### src/rtl/dda_pkg.sv
// Shared definitions for the DDA run sequencer.
//   - default word/parameter-file sizes
//   - command opcodes
//   - sequencer state encoding
//   - parameter-file reset value
//   - run-length decode helper
package dda_pkg;

    localparam int DDA_N        = 16;
    localparam int DDA_REG_SIZE = 14;
    localparam int DDA_OUT_SIZE = 6;

    localparam logic [7:0] OP_LOAD   = 8'h01;
    localparam logic [7:0] OP_RUN    = 8'h02;
    localparam logic [7:0] OP_RELOAD = 8'h03;

    typedef enum logic [2:0] {
        ST_IDLE    = 3'd0,
        ST_LOAD    = 3'd1,
        ST_ARG     = 3'd2,
        ST_RUN     = 3'd3,
        ST_CAPTURE = 3'd4,
        ST_SEND    = 3'd5
    } seq_state_e;

    // icx=-1, icy=0.1, icz=25, sigma=10, beta=8/3, rho=28, dt=1/256 (posit16, MSB byte first)
    localparam logic [DDA_REG_SIZE*8-1:0] PARAMS_DEFAULT =
        112'hC000_14CD_7240_6A00_5555_7300_0400;

    // A run argument of zero means the longest run.
    function automatic logic [8:0] run_length(input logic [7:0] k);
        return (k == 8'd0) ? 9'd256 : {1'b0, k};
    endfunction

endpackage

### src/rtl/dda_snapshot_tx.sv
// Snapshot latch and byte serialiser for the DDA state vector.
// On 'capture' it latches {x,y,z} and then presents the frame one byte at a time,
// MSB byte of x first, advancing only on tx_valid && tx_ready.
// Optional feature macro: DDA_SEQ_CHECKSUM_EN appends one byte holding the XOR
// of all snapshot bytes.
// Ports:
//   clk, rst       clock, synchronous active-high reset
//   capture        1-cycle strobe: latch x/y/z and start a frame
//   x, y, z        DDA state words
//   tx_data/valid  byte stream out
//   tx_ready       sink ready
//   done           high on the handshake of the final frame byte
module dda_snapshot_tx
    import dda_pkg::*;
#(
    parameter int N        = DDA_N,
    parameter int OUT_SIZE = DDA_OUT_SIZE
) (
    input  logic         clk,
    input  logic         rst,
    input  logic         capture,
    input  logic [N-1:0] x,
    input  logic [N-1:0] y,
    input  logic [N-1:0] z,
    output logic [7:0]   tx_data,
    output logic         tx_valid,
    input  logic         tx_ready,
    output logic         done
);

`ifdef DDA_SEQ_CHECKSUM_EN
    localparam int FRAME_SIZE = OUT_SIZE + 1;
`else
    localparam int FRAME_SIZE = OUT_SIZE;
`endif
    localparam int IDX_W = $clog2(FRAME_SIZE);

    logic [3*N-1:0]   snap_q, snap_d;
    logic [IDX_W-1:0] idx_q, idx_d;
    logic             active_q, active_d;
    logic [7:0]       cur_byte;
    logic             handshake;
`ifdef DDA_SEQ_CHECKSUM_EN
    logic [7:0]       checksum;
`endif

    // NOTE: every signal written in always_comb gets a default first, so no path leaves it unassigned (no latch).
    always_comb begin
        cur_byte = '0;
`ifdef DDA_SEQ_CHECKSUM_EN
        checksum = '0;
`endif
        for (int i = 0; i < OUT_SIZE; i++) begin
            if (idx_q == IDX_W'(i)) begin
                cur_byte = snap_q[3*N-1-8*i -: 8];
            end
`ifdef DDA_SEQ_CHECKSUM_EN
            checksum = checksum ^ snap_q[3*N-1-8*i -: 8];
`endif
        end
`ifdef DDA_SEQ_CHECKSUM_EN
        if (idx_q == IDX_W'(OUT_SIZE)) begin
            cur_byte = checksum;
        end
`endif
    end

    assign handshake = active_q && tx_ready;
    assign done      = handshake && (idx_q == IDX_W'(FRAME_SIZE - 1));
    assign tx_valid  = active_q;
    assign tx_data   = cur_byte;

    always_comb begin
        snap_d   = snap_q;
        idx_d    = idx_q;
        active_d = active_q;
        if (capture) begin
            snap_d   = {x, y, z};
            idx_d    = '0;
            active_d = 1'b1;
        end else if (handshake) begin
            if (done) begin
                active_d = 1'b0;
            end else begin
                idx_d = idx_q + 1'b1;
            end
        end
    end

    // NOTE: sequential state uses non-blocking assignments so every flop samples pre-edge values.
    always_ff @(posedge clk) begin
        if (rst) begin
            active_q <= 1'b0;
            idx_q    <= '0;
        end else begin
            active_q <= active_d;
            idx_q    <= idx_d;
        end
    end

    // NOTE: the snapshot data register has no reset; it is always written by capture before it is read.
    always_ff @(posedge clk) begin
        snap_q <= snap_d;
    end

endmodule

### src/rtl/dda_run_sequencer.sv
// Byte-command controller for the Lorenz DDA integrator.
// Opcodes in IDLE: 0x01 LOAD (14 parameter bytes), 0x02 RUN (one length byte,
// 0 = 256 cycles), 0x03 RELOAD (pulse dda_load). After a run the x/y/z
// snapshot is streamed out through dda_snapshot_tx.
// Optional feature macro: DDA_SEQ_CHECKSUM_EN (adds an XOR byte to each frame).
// Ports:
//   clk, rst                  clock, synchronous active-high reset
//   rx_data/valid/ready       command byte stream in
//   tx_data/valid/ready       snapshot byte stream out
//   x, y, z                   DDA state words
//   dda_en                    integrator enable
//   dda_load                  1-cycle reload pulse
//   params                    parameter file, byte 0 in the top byte
//   busy                      state != IDLE
//   cmd_err                   1-cycle pulse on an unknown opcode
module dda_run_sequencer
    import dda_pkg::*;
#(
    parameter int N        = DDA_N,
    parameter int REG_SIZE = DDA_REG_SIZE,
    parameter int OUT_SIZE = DDA_OUT_SIZE
) (
    input  logic                  clk,
    input  logic                  rst,
    input  logic [7:0]            rx_data,
    input  logic                  rx_valid,
    output logic                  rx_ready,
    output logic [7:0]            tx_data,
    output logic                  tx_valid,
    input  logic                  tx_ready,
    input  logic [N-1:0]          x,
    input  logic [N-1:0]          y,
    input  logic [N-1:0]          z,
    output logic                  dda_en,
    output logic                  dda_load,
    output logic [REG_SIZE*8-1:0] params,
    output logic                  busy,
    output logic                  cmd_err
);

    localparam int PW    = REG_SIZE * 8;
    localparam int CNT_W = $clog2(REG_SIZE);

    seq_state_e       state_q, state_d;
    logic [CNT_W-1:0] byte_cnt_q, byte_cnt_d;
    logic [8:0]       run_cnt_q, run_cnt_d;
    logic [PW-1:0]    params_q, params_d;
    logic [PW-9:0]    shadow_q, shadow_d;   // first REG_SIZE-1 bytes of a LOAD
    logic             load_pulse_q, load_pulse_d;
    logic             cmd_err_q, cmd_err_d;
    logic             capture;
    logic             tx_done;
    logic             rx_fire;

    assign rx_fire = rx_valid && rx_ready;

    always_comb begin
        state_d      = state_q;
        byte_cnt_d   = byte_cnt_q;
        run_cnt_d    = run_cnt_q;
        params_d     = params_q;
        shadow_d     = shadow_q;
        load_pulse_d = 1'b0;
        cmd_err_d    = 1'b0;
        rx_ready     = 1'b0;
        dda_en       = 1'b0;
        capture      = 1'b0;

        case (state_q)
            ST_IDLE: begin
                rx_ready = 1'b1;
                if (rx_fire) begin
                    case (rx_data)
                        OP_LOAD: begin
                            state_d    = ST_LOAD;
                            byte_cnt_d = '0;
                        end
                        OP_RUN:    state_d      = ST_ARG;
                        OP_RELOAD: load_pulse_d = 1'b1;
                        default:   cmd_err_d    = 1'b1;
                    endcase
                end
            end
            ST_LOAD: begin
                rx_ready = 1'b1;
                if (rx_fire) begin
                    shadow_d = {shadow_q[PW-17:0], rx_data};
                    if (byte_cnt_q == CNT_W'(REG_SIZE - 1)) begin
                        // Whole file committed in one cycle: params never show a partial load.
                        params_d     = {shadow_q, rx_data};
                        load_pulse_d = 1'b1;
                        state_d      = ST_IDLE;
                    end else begin
                        byte_cnt_d = byte_cnt_q + 1'b1;
                    end
                end
            end
            ST_ARG: begin
                rx_ready = 1'b1;
                if (rx_fire) begin
                    run_cnt_d = run_length(rx_data);
                    state_d   = ST_RUN;
                end
            end
            ST_RUN: begin
                dda_en = 1'b1;
                if (run_cnt_q == 9'd1) begin
                    state_d = ST_CAPTURE;
                end else begin
                    run_cnt_d = run_cnt_q - 9'd1;
                end
            end
            ST_CAPTURE: begin
                // First cycle with dda_en low: x/y/z reflect the completed run.
                capture = 1'b1;
                state_d = ST_SEND;
            end
            ST_SEND: begin
                if (tx_done) begin
                    state_d = ST_IDLE;
                end
            end
            default: state_d = ST_IDLE;
        endcase
    end

    always_ff @(posedge clk) begin
        if (rst) begin
            state_q      <= ST_IDLE;
            byte_cnt_q   <= '0;
            run_cnt_q    <= '0;
            params_q     <= PARAMS_DEFAULT;
            load_pulse_q <= 1'b0;
            cmd_err_q    <= 1'b0;
        end else begin
            state_q      <= state_d;
            byte_cnt_q   <= byte_cnt_d;
            run_cnt_q    <= run_cnt_d;
            params_q     <= params_d;
            load_pulse_q <= load_pulse_d;
            cmd_err_q    <= cmd_err_d;
        end
    end

    always_ff @(posedge clk) begin
        shadow_q <= shadow_d;
    end

    dda_snapshot_tx #(
        .N        (N),
        .OUT_SIZE (OUT_SIZE)
    ) u_snapshot_tx (
        .clk      (clk),
        .rst      (rst),
        .capture  (capture),
        .x        (x),
        .y        (y),
        .z        (z),
        .tx_data  (tx_data),
        .tx_valid (tx_valid),
        .tx_ready (tx_ready),
        .done     (tx_done)
    );

    assign params   = params_q;
    assign dda_load = load_pulse_q;
    assign cmd_err  = cmd_err_q;
    assign busy     = (state_q != ST_IDLE);

endmodule

### config.mk
export PLATFORM = asap7
export DESIGN_NAME = dda_run_sequencer
export DESIGN_NICKNAME = d
export VERILOG_FILES = /design/src/rtl/dda_pkg.sv /design/src/rtl/dda_snapshot_tx.sv /design/src/rtl/dda_run_sequencer.sv
export SDC_FILE = /design/constraint.sdc
export NUM_CORES = 1
export LEC_CHECK = 0
export ABC_AREA = 0
export BUFFER_PORTS_ARGS = -buffer_cell BUFx2_ASAP7_75t_R
export CAP_MARGIN = 10
export CELL_PAD_IN_SITES_DETAIL_PLACEMENT = 1
export CELL_PAD_IN_SITES_GLOBAL_PLACEMENT = 1
export CORE_ASPECT_RATIO = 1.1
export CORE_MARGIN = 1.2
export CORE_UTILIZATION = 46
export CORNER = TC
export DETAILED_ROUTE_END_ITERATION = 8
export PLACE_DENSITY = 0.93
export SYNTH_ARGS = -nofsm -noshare
export SYNTH_HDL_FRONTEND = slang
export SYNTH_SLANG_ARGS = --single-unit
### constraint.sdc
# times in ps, capacitances in fF
create_clock -name clk -period 340 [get_ports clk]
set_clock_uncertainty 20 [all_clocks]
set_input_delay 34 -clock clk [delete_from_list [all_inputs] [get_ports clk]]
set_output_delay 34 -clock clk [all_outputs]
set_load 0.5 [all_outputs]
Word level (Yosys, flattened, before mapping). Index checks and enable logic that the tools add are counted.

Equal/unequal tests: 25. Bitwise operators: 3. Multiplexer cells: 35. Add/sub/neg operators: 3. Reduce and logical (&&, ||, !) cells: 22.

Operators with widths (number): 2-to-1 mux 8 bit (6); 2-to-1 mux 9 bit (3); 2-to-1 mux 3 bit (6); one-hot mux 3 bit (6 select lines) (1); one-hot mux 9 bit (2 select lines) (1); equality test 8 x 2 -> 1 bit, second input constant (2); 2-to-1 mux 4 bit (4); inequality test 2 bit, second input constant (8); equality test 3 x 2 -> 1 bit, second input constant (4); equality test 3 bit, second input constant (4); 2-to-1 mux 1 bit (11); equality test 9 x 1 -> 1 bit, second input constant (1); OR reduction 3 bit (3); subtractor 9 x 1 -> 9 bit, second input constant (1); equality test 8 x 1 -> 1 bit, second input constant (1); zero test 8 bit (1); one-hot mux 4 bit (2 select lines) (1); nonzero test 2 bit (4); AND reduction 7 bit (1); equality test 3 x 1 -> 1 bit, second input constant (2); zero test 3 bit (2); one-hot mux 3 bit (2 select lines) (1); AND reduction 2 bit (3); AND reduction 3 bit (2); other kinds (11) (15).

Input bits: 60. Bits in registers: 286. Output and inout port bits: 126.

Logic depth before layout (Yosys ltp). Gate-level depths: netlist of run 1.

Depth in word-level cells: 7. Mapped depth: 8. Mapped depth without buffers: 6.

By module. Synthesis of run 1 repeated with hierarchy kept, for this count alone.

Cells, all modules: 1349. Area, all modules: 175.281 sq um.

By module, submodules not included: dda_run_sequencer (instances 1, cells an instance 1096, area an instance 141.251 sq um); dda_snapshot_tx (instances 1, cells an instance 253, area an instance 34.030 sq um).

Least setup slack after synthesis of run 1. OpenSTA, ideal clock, no wires.

Path type: register -> register. Start point: reg byte_cnt_q[0]. End point: reg params_q[107], in the netlist params[107]. Slack: 62.3 ps. Required time: 299.9 ps. Stages on the path, launching flop included: 9. Period minus slack after synthesis: 277.7 ps. Arrival time: 237.6 ps. Cells stage by stage: DFFHQNx1 -> BUFx3 -> NOR2x1 -> AND3x1 -> BUFx3 -> BUFx3 -> BUFx2 -> AO21x1 -> OA211x2.

Word-level cells in the longest chain between the ends: 2.

Ends and longest elaborated chain: start, declared (line dda_run_sequencer.sv:45) `logic [CNT_W-1:0] byte_cnt_q, byte_cnt_d;`; start signal, assigned (line dda_run_sequencer.sv:137) `byte_cnt_q <= byte_cnt_d;`; equality test 4 bit (line dda_run_sequencer.sv:88) `if (byte_cnt_q == CNT_W'(REG_SIZE - 1)) begin`; AND reduction 3 bit (no source line); end signal, assigned (line dda_run_sequencer.sv:139) `params_q <= params_d;`; end, declared (line dda_run_sequencer.sv:47) `logic [PW-1:0] params_q, params_d;`.

No other way between the ends. A chain may end at the register's enable or synchronous reset.

Worst setup path in the final report of run 1.
Start point: reg u_snapshot_tx.idx_q[2]. End point: out tx_data[1].

Word-level cells in the longest chain between the ends: 7.

Ends and longest elaborated chain: start, declared (line dda_snapshot_tx.sv:39) `logic [IDX_W-1:0] idx_q, idx_d;`; start signal, assigned (line dda_snapshot_tx.sv:97) `idx_q <= idx_d;`; zero test 3 bit (line dda_snapshot_tx.sv:54) `if (idx_q == IDX_W'(i)) begin`; 2-to-1 mux 8 bit (5 in series) (line dda_snapshot_tx.sv:54); 2-to-1 mux 8 bit (*) (line dda_snapshot_tx.sv:54); end, declared (line dda_run_sequencer.sv:28) `output logic [7:0] tx_data,`.

Mark *: on every way between the ends. The rest lies on a longest branch, timed or not.

==> results of run 1 <==
## cells in the final DEF, fill, tap and decap left out, drive strengths merged
cell,instances
BUF,507
DFFHQN,286
INV,197
AO21,194
NAND2,104
OA211,84
OA21,70
NOR2,67
OR3,59
AND2,57
AOI21,43
OAI21,11
OAI22,8
OR2,8
AND3,8
AO221,8
AO32,5
AND4,5
NAND3,4
OR4,4
OR5,3
OA33,2
OA22,2
AO31,2
AOI221,2
AND5,2
AO222,1
AO33,1
AO211,1
OA31,1
OA221,1
XNOR2,1
## sequential cells by signal (all words and copies together), names as in the netlist
name                    flops
state_q                     3
shadow_q                  104
cmd_err                     1
u_snapshot_tx.idx_q         3
u_snapshot_tx.snap_q       48
params                    112
u_snapshot_tx.tx_valid      1
byte_cnt_q                  4
run_cnt_q                   9
dda_load                    1
## final timing paths
kind	slack (ps)	endpoint	start
setup / recovery	-42	tx_data[1]	u_snapshot_tx.idx_q[2]
hold / removal	6	state_q[1]	rst
setup reg to reg	16	u_snapshot_tx.snap_q[4]	state_q[2]
hold reg to reg	39	shadow_q[24]	shadow_q[24]
## logic make-up (layout without fill, tap and decap cells)
group / Yosys count / in the layout / share of synthesized area, %
compound gates: 436 / 436 / 26.16
xor+xnor: 1 / 1 / 0.09200
buf+inv: 296 / 704 / 9.401
flops: 286 / 286 / 47.84
simple gates: 321 / 321 / 16.50
## metrics by stage
step / utilization (%) / cell area [sq um] / hold slack (ps) / instances / TNS, ps
6_report: 57.42 / 214.7 / 5.513 / 1898 / -281.5
5_1_grt: 57.42 / 214.7 / 1.202 / 1898 / -342.2
4_1_cts: 57.24 / 214.1 / 0.05335 / 1893 / -209.5
3_5_place_dp: 50.37 / 188.4 / 38.41 / 1605 / 0
3_3_place_gp: 50.37 / 188.4 / 37.97 / 1605 / 0
2_1_floorplan: - / 174.3 / 22.20 / 1340 / 0
## metal layers
layer | share of wire, % | vias to the layer above
M3 | 55 | 944
M2 | 32 | 7629
M7 | 0 | -
M4 | 9.0 | 205
M5 | 4.7 | 0
M6 | 0 | 0
M1 | - | 5198
## critical path, cell delays in order (launching register included)
cell,delay [ps]
DFFHQNx1,66
INVx2,30
NAND2x2,34
OAI22x1,17
AND2x2,22
AO221x1,36
BUFx3,23
## area by class of cell
type / instances / area [sq um]
Clock inverter: 3 / 0.2187
Fill cell: 2698 / 159.2
Tap cell: 150 / 4.374
Clock buffer: 55 / 8.004
Sequential cell: 286 / 83.43
Multi-Input combinational cell: 758 / 74.90
Timing Repair Buffer: 452 / 35.18
Inverter: 194 / 8.646
## power by group through the flow
stage,Combinational (uW),Sequential (uW),Clock (uW)
after floorplan,534,1640,0
after global placement,599,1660,0
after detailed placement,611,1670,0
after CTS,752,1640,791
after global routing,843,1660,832
final,810,1650,799
## repair_timing
action | in CTS | in global routing
endpoints found under the hold margin | 124 | 1
hold buffers | 225 | 1
gates resized for setup | 18 | 9
endpoints found under the setup margin | 9 | 10
setup buffers | 5 | 4
pin swaps | 6 | 7
==> qor.txt, run 1 <==
status -> finished, violations left
failing checks -> negative setup slack
Worst-Margin Slew -> 122.1 ps
Comb pwr share -> 24.8%
RSZ-0062 raised after global routing -> true
Total Power -> 3263 uW
TritonCTS Buffers -> 34
die span in x -> 20.96 um
H-tree Lvls -> 2
layout overhead on the synthesized area -> 23.19%
I/O Buffers -> 185
initial core utilization -> 46.61%
largest net degree at the start of global routing -> 71
max cap viols -> 0
top cells by area, synth -> DFFHQNx1 48%, AO21x1 9.7%, OA211x2 5.6%
M4 usage -> 3.364%
PwrDens -> 15,190 nW/um^2
CTS tree -> done
gpl congestion -> 0.5463
Ports -> 186
Vias -> 13,980
Ant. Diodes -> 0
worst hold path depth -> 5
DRT iter0 DRCs -> 368
WP data required -> 286 ps
min-delay worst type -> in2reg
wire length on M4 -> 474 um
Pint -> 2329 uW
layer with the highest usage -> M3
P_leak -> 0.2123 uW
pre-CTS WS -> 31.17 ps
Final WS setup -> -42.31 ps
chip height -> 22.82 um
Final Hold Viols -> 0
Avg Cell Area, Syn -> 0.1301 sq um
clock latency at the later pin of the worst-skew pair -> 96 ps
Max VDD drop -> 5.032 mV
count leader, synth -> DFFHQNx1
most frequent cells after synthesis -> 286 x DFFHQNx1, 194 x AO21x1, 190 x INVx1
Final period util -> 112.4%
M2 Track Usage GR -> 24.17%
Via density -> 7.364
Nets -> 1,786
synth unique cells -> 40
worst-case clock buffer depth -> 3
total wire length -> 5.293 mm
CP Class -> reg2out
CP startpoint kind -> register
number of routed nets with antenna violations -> 0
Post-synth ARST share -> 0%
Flop pwr share -> 50.7%
gr ovfl total -> 0
vias in the first global route -> 13,450
largest area contributor in the netlist -> DFFHQNx1
top fanout value on the critical path -> 7
Sw Ratio -> 28.60%
DR WL/cell -> 2.789 um
DR WL M3 -> 2.899 mm
synth warn -> 1
Overall Global Routing Usage -> 12.67%
Slew headroom -> 61.85%
clock sinks -> 286
CTS clock-pin slew for the worst setup and hold paths -> 16 ps
wl on M2 -> 1.672 mm
Cell Area, Synth -> 174.3 sq um
Worst Setup End Kind -> output port
core region area -> 374.0 sq um
R2R depth -> 7
dominant synthesized flop cell -> DFFHQNx1
Critical Path AT -> 328 ps
flops & latches, synth -> 286
M3 usage -> 29.55%
dpl hpwl -> 2.746 mm
maximum clock rate -> 2.616 GHz
syn nets -> 1,400
clock network power share -> 24.5%
Period minus WS final -> 382.3 ps
Switch Pwr -> 933.3 uW
Remaining DRCs -> 0
global-route wire length before repair -> 7.667 mm
post-synthesis sequential area ratio -> 47.84%
Final Max Slew Viols -> 0
TritonRoute pass-1 iters -> 4
share of the synthesized area in the top cell type -> 47.84%
Setup Viol. Count Final -> 8
fraction of final layout cells sized beyond drive strength 1 -> 43.36%
Root Driver -> BUFx4
Cells after Synth -> 1,340
# rows -> 75
die area -> 478.2 sq um
Note: power is estimated with default switching activity, not from simulation.
==> run 2: changes to the inputs <==
CORE_UTILIZATION = 49   (was 46)
PLACE_DENSITY = 0.95   (was 0.93)
clock period = 490 ps   (was 340 ps; I/O delays follow)
==> qor.txt, run 2 (same netlist as run 1, synthesis figures left out) <==
Core Util, Final -> 59.46%
Post-CTS Setup Inserts -> 0
worst hold slack -> 6.608 ps
top fanout value on the critical path -> 15
Worst-Margin Slew -> 210.2 ps
gr ovfl total -> 0
critical path, cell by cell -> BUFx3 > INVx1 > NAND2x1 > OA33x2 > OAI21x1 > AO21x1 > BUFx2
Final period util -> 94.50%
CTS tree -> done
Ant. Diodes -> 0
I/O Buffers -> 185
Final WS setup -> 26.96 ps
Critical Path AT -> 394 ps
min-delay worst type -> in2reg
number of routed nets with antenna violations -> 0
chip height -> 22.18 um
worst-case clock buffer depth -> 3
Slew headroom -> 34.32%
# rows -> 72
Overall Global Routing Usage -> 12.34%
clock latency at the later pin of the worst-skew pair -> 95 ps
dpl hpwl -> 2.687 mm
Max VDD drop -> 2.984 mV
Final Hold Viols -> 0
core region area -> 348.5 sq um
Largest register FFs -> 112
CP max stage delay -> 57 ps
critical path's slowest cell -> INVx1
Root Driver -> BUFx4
Total Power -> 2265 uW
largest net degree at the start of global routing -> 95
max cap viols -> 0
pre-CTS WS -> 97.04 ps
RSZ-0062 raised after global routing -> false
Worst Setup End Kind -> output port
clock sinks -> 286
fraction of final layout cells sized beyond drive strength 1 -> 40.04%
DR WL/cell -> 2.603 um
total wire length -> 4.711 mm
die span in x -> 20.38 um
vias in the first global route -> 12,940
setup TNS -> 0 ps
DRT iter0 DRCs -> 338
layout overhead on the synthesized area -> 18.88%
R2R depth -> 6
Final Max Slew Viols -> 0
CP startpoint kind -> register
H-tree Lvls -> 2
commonest non-fill, non-tap cell in the layout -> BUFx2
CTS clock-pin slew for the worst setup and hold paths -> 16 ps
P_leak -> 0.1997 uW
CP Class -> reg2out
Via density -> 7.297
R2R Setup Slk -> 64 ps
status -> complete, no violations
maximum clock rate -> 2.160 GHz
die area -> 452.1 sq um
gpl congestion -> 0.5487
global-route wire length before repair -> 7.130 mm
initial core utilization -> 50.02%
Ports -> 186
Crit. Startpoint -> u_snapshot_tx.idx_q[0]
TritonRoute pass-1 iters -> 4
Nets -> 1,705
WP data required -> 421 ps
CTS Hold Buffers Added -> 165
Vias -> 13,210
Remaining DRCs -> 0
Crit Reg-Reg Startpoint -> state_q[0]
TritonCTS Buffers -> 34
Setup Viol. Count Final -> 0
Period minus WS final -> 463.0 ps
Setup crit end -> tx_data[6]
reg2reg end -> u_snapshot_tx.snap_q[25]
post-cts sizing count -> 0
most frequent cells in the layout -> 358 x BUFx2, 285 x DFFHQNx1, 194 x AO21x1, 189 x INVx1, 104 x NAND2x1
PwrDens -> 10,930 nW/um^2
==> run 2: cell count changes in the layout (fill, tap and decap cells not counted), sizes merged <==
cell  change
BUF      -79
INV       -3
==> run 2: worst max-delay path: cells and delay by family (launching register included) <==
family,cells,cell delay (ps)
buffers and inverters,3,111
AO/OA/AOI/OAI,3,89
flip-flops,1,52
AND/OR/NAND/NOR,1,46
==> run 2: cell type report <==
cell class	count	area [sq um]
fill	2557	141.3
sequential	286	83.41
multi-input combinational	758	74.53
timing repair buffer	371	27.64
clock buffer	57	8.850
inverter	194	8.588
tap	144	4.199
==> run 2: worst min path at each step <==
stage / from / end / slack [ps] / cells after the start
floorplan: shadow_q[16] / shadow_q[16] / 36 / 1
global placement: shadow_q[26] / shadow_q[26] / 38 / 1
detailed placement: shadow_q[62] / shadow_q[62] / 38 / 1
CTS: z[2] / u_snapshot_tx.snap_q[2] / 0.9 / 5
global route: rx_data[3] / params[3] / 0.09 / 4
finish: rx_data[3] / params[3] / 7 / 4
==> run 2: report_power, final <==
part           switching (uW)  total [uW]  leakage [uW]  internal, uW
registers                 134        1140        0.0635          1010
clock network             247         586        0.0119           339
logic                     246         535         0.124           288
total                     627        2260         0.200          1640
==> run 2: stage by stage <==
| step | std cells | cell area [sq um] |
|---|---|---|
| after CTS | 1810 | 207.2 |
| after global placement | 1588 | 186.3 |
| after floorplan | 1340 | 174.3 |
| after detailed placement | 1588 | 186.3 |
| after global routing | 1810 | 207.2 |
| final | 1810 | 207.2 |
==> run 2: per-layer routing <==
layer / routed length, um / track usage (%)
M4: 427 / 3.416
M6: 0 / 0
M2: 1624 / 25.13
M5: 174 / 3.034
M7: 0 / 0
M3: 2484 / 27.90
==> run 3: changes to the inputs <==
SYNTH_HIERARCHICAL = 1   (was not set)
SYNTH_MINIMUM_KEEP_SIZE = 0   (was not set)
==> qor.txt, run 3 <==
status -> complete, no violations
initial core utilization -> 50.14%
Final Hold Viols -> 0
layout overhead on the synthesized area -> 16.91%
# rows -> 72
gr ovfl total -> 0
Setup Viol. Count Final -> 0
Vias -> 13,390
reg2reg end -> params[26]
hold worst-path end -> u_snapshot_tx/snap_q[17]
Period minus WS final -> 449.3 ps
TritonCTS Buffers -> 34
Post-synth ARST share -> 0%
DR WL/cell -> 2.731 um
CP startpoint kind -> register
max cap viols -> 0
setup TNS -> 0 ps
clock latency at the later pin of the worst-skew pair -> 94 ps
commonest non-fill, non-tap cell in the layout -> BUFx2
CTS tree -> done
DRT iter0 DRCs -> 431
Sequential cell area -> 83.41 sq um
Min-Delay Startpoint -> y[1]
Largest register FFs -> 112
I/O Buffers -> 185
R2R depth -> 5
Remaining DRCs -> 0
most frequent cells after synthesis -> 286 x DFFHQNx1, 209 x INVx1, 205 x AO21x1
M3 usage -> 29.20%
dominant synthesized flop cell -> DFFHQNx1
post-synthesis sequential area ratio -> 47.58%
Ports -> 186
Cells after Synth -> 1,349
die span in x -> 20.43 um
Critical Path AT -> 380 ps
core region area -> 349.6 sq um
vias in the first global route -> 12,740
syn nets -> 1,409
fraction of final layout cells sized beyond drive strength 1 -> 40.17%
synth unique cells -> 42
Avg Cell Area, Syn -> 0.1299 sq um
layer with the highest usage -> M3
Max VDD drop -> 2.310 mV
Overall Global Routing Usage -> 12.68%
Slew headroom -> 26.70%
total wire length -> 4.922 mm
min-delay worst type -> in2reg
most frequent cells in the layout -> 361 x BUFx2, 285 x DFFHQNx1, 208 x INVx1, 205 x AO21x1, 93 x OA211x2
top cells by area, synth -> DFFHQNx1 48%, AO21x1 10%, OA211x2 6.2%
share of the synthesized area in the top cell type -> 47.58%
flops & latches, synth -> 286
Worst-Margin Slew -> 234.6 ps
Worst Setup End Kind -> output port
maximum clock rate -> 2.226 GHz
multi-input combinational cell area -> 72.91 sq um
TritonRoute pass-1 iters -> 4
largest net degree at the start of global routing -> 83
worst hold path depth -> 5
Post-CTS Setup Inserts -> 0
largest area contributor in the netlist -> DFFHQNx1
Final Max Slew Viols -> 0
Cell Area, Synth -> 175.3 sq um
P_leak -> 0.2015 uW
Area after DPL -> 185.4 sq um
gpl congestion -> 0.5550
R2R Setup Slk -> 85 ps
total of fill cells in the finished design -> 2,540
Total Power -> 1761 uW
M2 Track Usage GR -> 24.53%
count leader, synth -> DFFHQNx1
Via density -> 7.432
RSZ-0062 raised after global routing -> false
M4 usage -> 3.148%
WP data required -> 421 ps
worst-case clock buffer depth -> 3
synth warn -> 33
Crit Reg-Reg Startpoint -> byte_cnt_q[0]
Ant. Diodes -> 0
top fanout value on the critical path -> 40
PwrDens -> 8595 nW/um^2
Root Driver -> BUFx4
die area -> 454.3 sq um
clock sinks -> 286
H-tree Lvls -> 2
Nets -> 1,700
CTS clock-pin slew for the worst setup and hold paths -> 17 ps
chip height -> 22.24 um
dpl hpwl -> 2.665 mm
number of routed nets with antenna violations -> 0
global-route wire length before repair -> 7.301 mm
Final period util -> 91.69%
design area -> 204.9 sq um
CP Class -> reg2out
## run 3: cell types whose count changed in the layout (fill, tap and decap cells not counted), sizes merged, moves of 10 or more
cell and delta:
AO21 +18, AOI21 -22, NAND2 -19, INV +20, NOR2 +10, BUF -10
AND2 -17, OA21 +18
## run 3: routing by layer
metal	vias up	share of wire (%)	wire length, um
M4	192	9.2	451
M1	5021	-	-
M7	-	0	0
M6	0	0	0
M5	0	4.9	242
M2	7271	32	1559
M3	909	54	2669
## run 3: layout make-up
cell class / count / area share [%]
timing repair buffer: 364 / 13.27
multi-input combinational: 740 / 35.58
inverter: 214 / 4.632
sequential: 286 / 40.70
clock buffer: 54 / 3.764
tap: 144 / 2.049
## run 3: repair_timing
action,CTS,global route
gates resized for setup,0,0
endpoints found under the hold margin,75,2
hold buffers,160,2
## run 3: how the worst max path moves through the flow
stage / from / end / slack (ps) / cells after the start
2_1_floorplan: state_q[0] / u_snapshot_tx/snap_q[10] / 165 / 8
3_3_place_gp: state_q[2] / shadow_q[74] / 113 / 5
3_5_place_dp: state_q[2] / shadow_q[74] / 106 / 5
4_1_cts: state_q[2] / dda_en / 50 / 4
5_1_grt: u_snapshot_tx/idx_q[0] / tx_data[1] / 32 / 6
6_report: u_snapshot_tx/idx_q[0] / tx_data[3] / 41 / 6
## run 3: report_power, final
part / switching, uW / leakage (uW) / internal [uW]
combinational: 132 / 0.128 / 163
sequential: 66.6 / 0.0633 / 867
clock: 243 / 0.0100 / 289
total: 442 / 0.201 / 1320
## run 3: kinds of logic (layout without fill, tap and decap cells)
family                    count (synthesis)  after routing  share of synthesized area (%)
xor gates and xnor gates                  1              1                        0.09150
AOI/OAI and AO/OA                       458            458                          26.91
and+or+nand+nor                         281            281                          14.60
buffers and inverters                   323            632                          10.82
DFF                                     286            286                          47.58
## run 3: per-stage QoR
step | hold WS, ps | instances | util (%) | setup WS (ps)
floorplan | 36.04 | 1349 | - | 165.3
global placement | 37.59 | 1586 | 53.04 | 112.9
detailed placement | 38.10 | 1586 | 53.04 | 106.1
CTS | 0.4064 | 1800 | 58.58 | 49.98
global route | 1.744 | 1802 | 58.62 | 31.65
finish | 6.313 | 1802 | 58.62 | 40.74
## run 3: critical path: stages, from the launching register on
cell	delay, ps
DFFHQNx1	61
BUFx3	70
NAND2x1	18
OA211x2	44
AO221x1	36
AO21x2	27
BUFx2	20
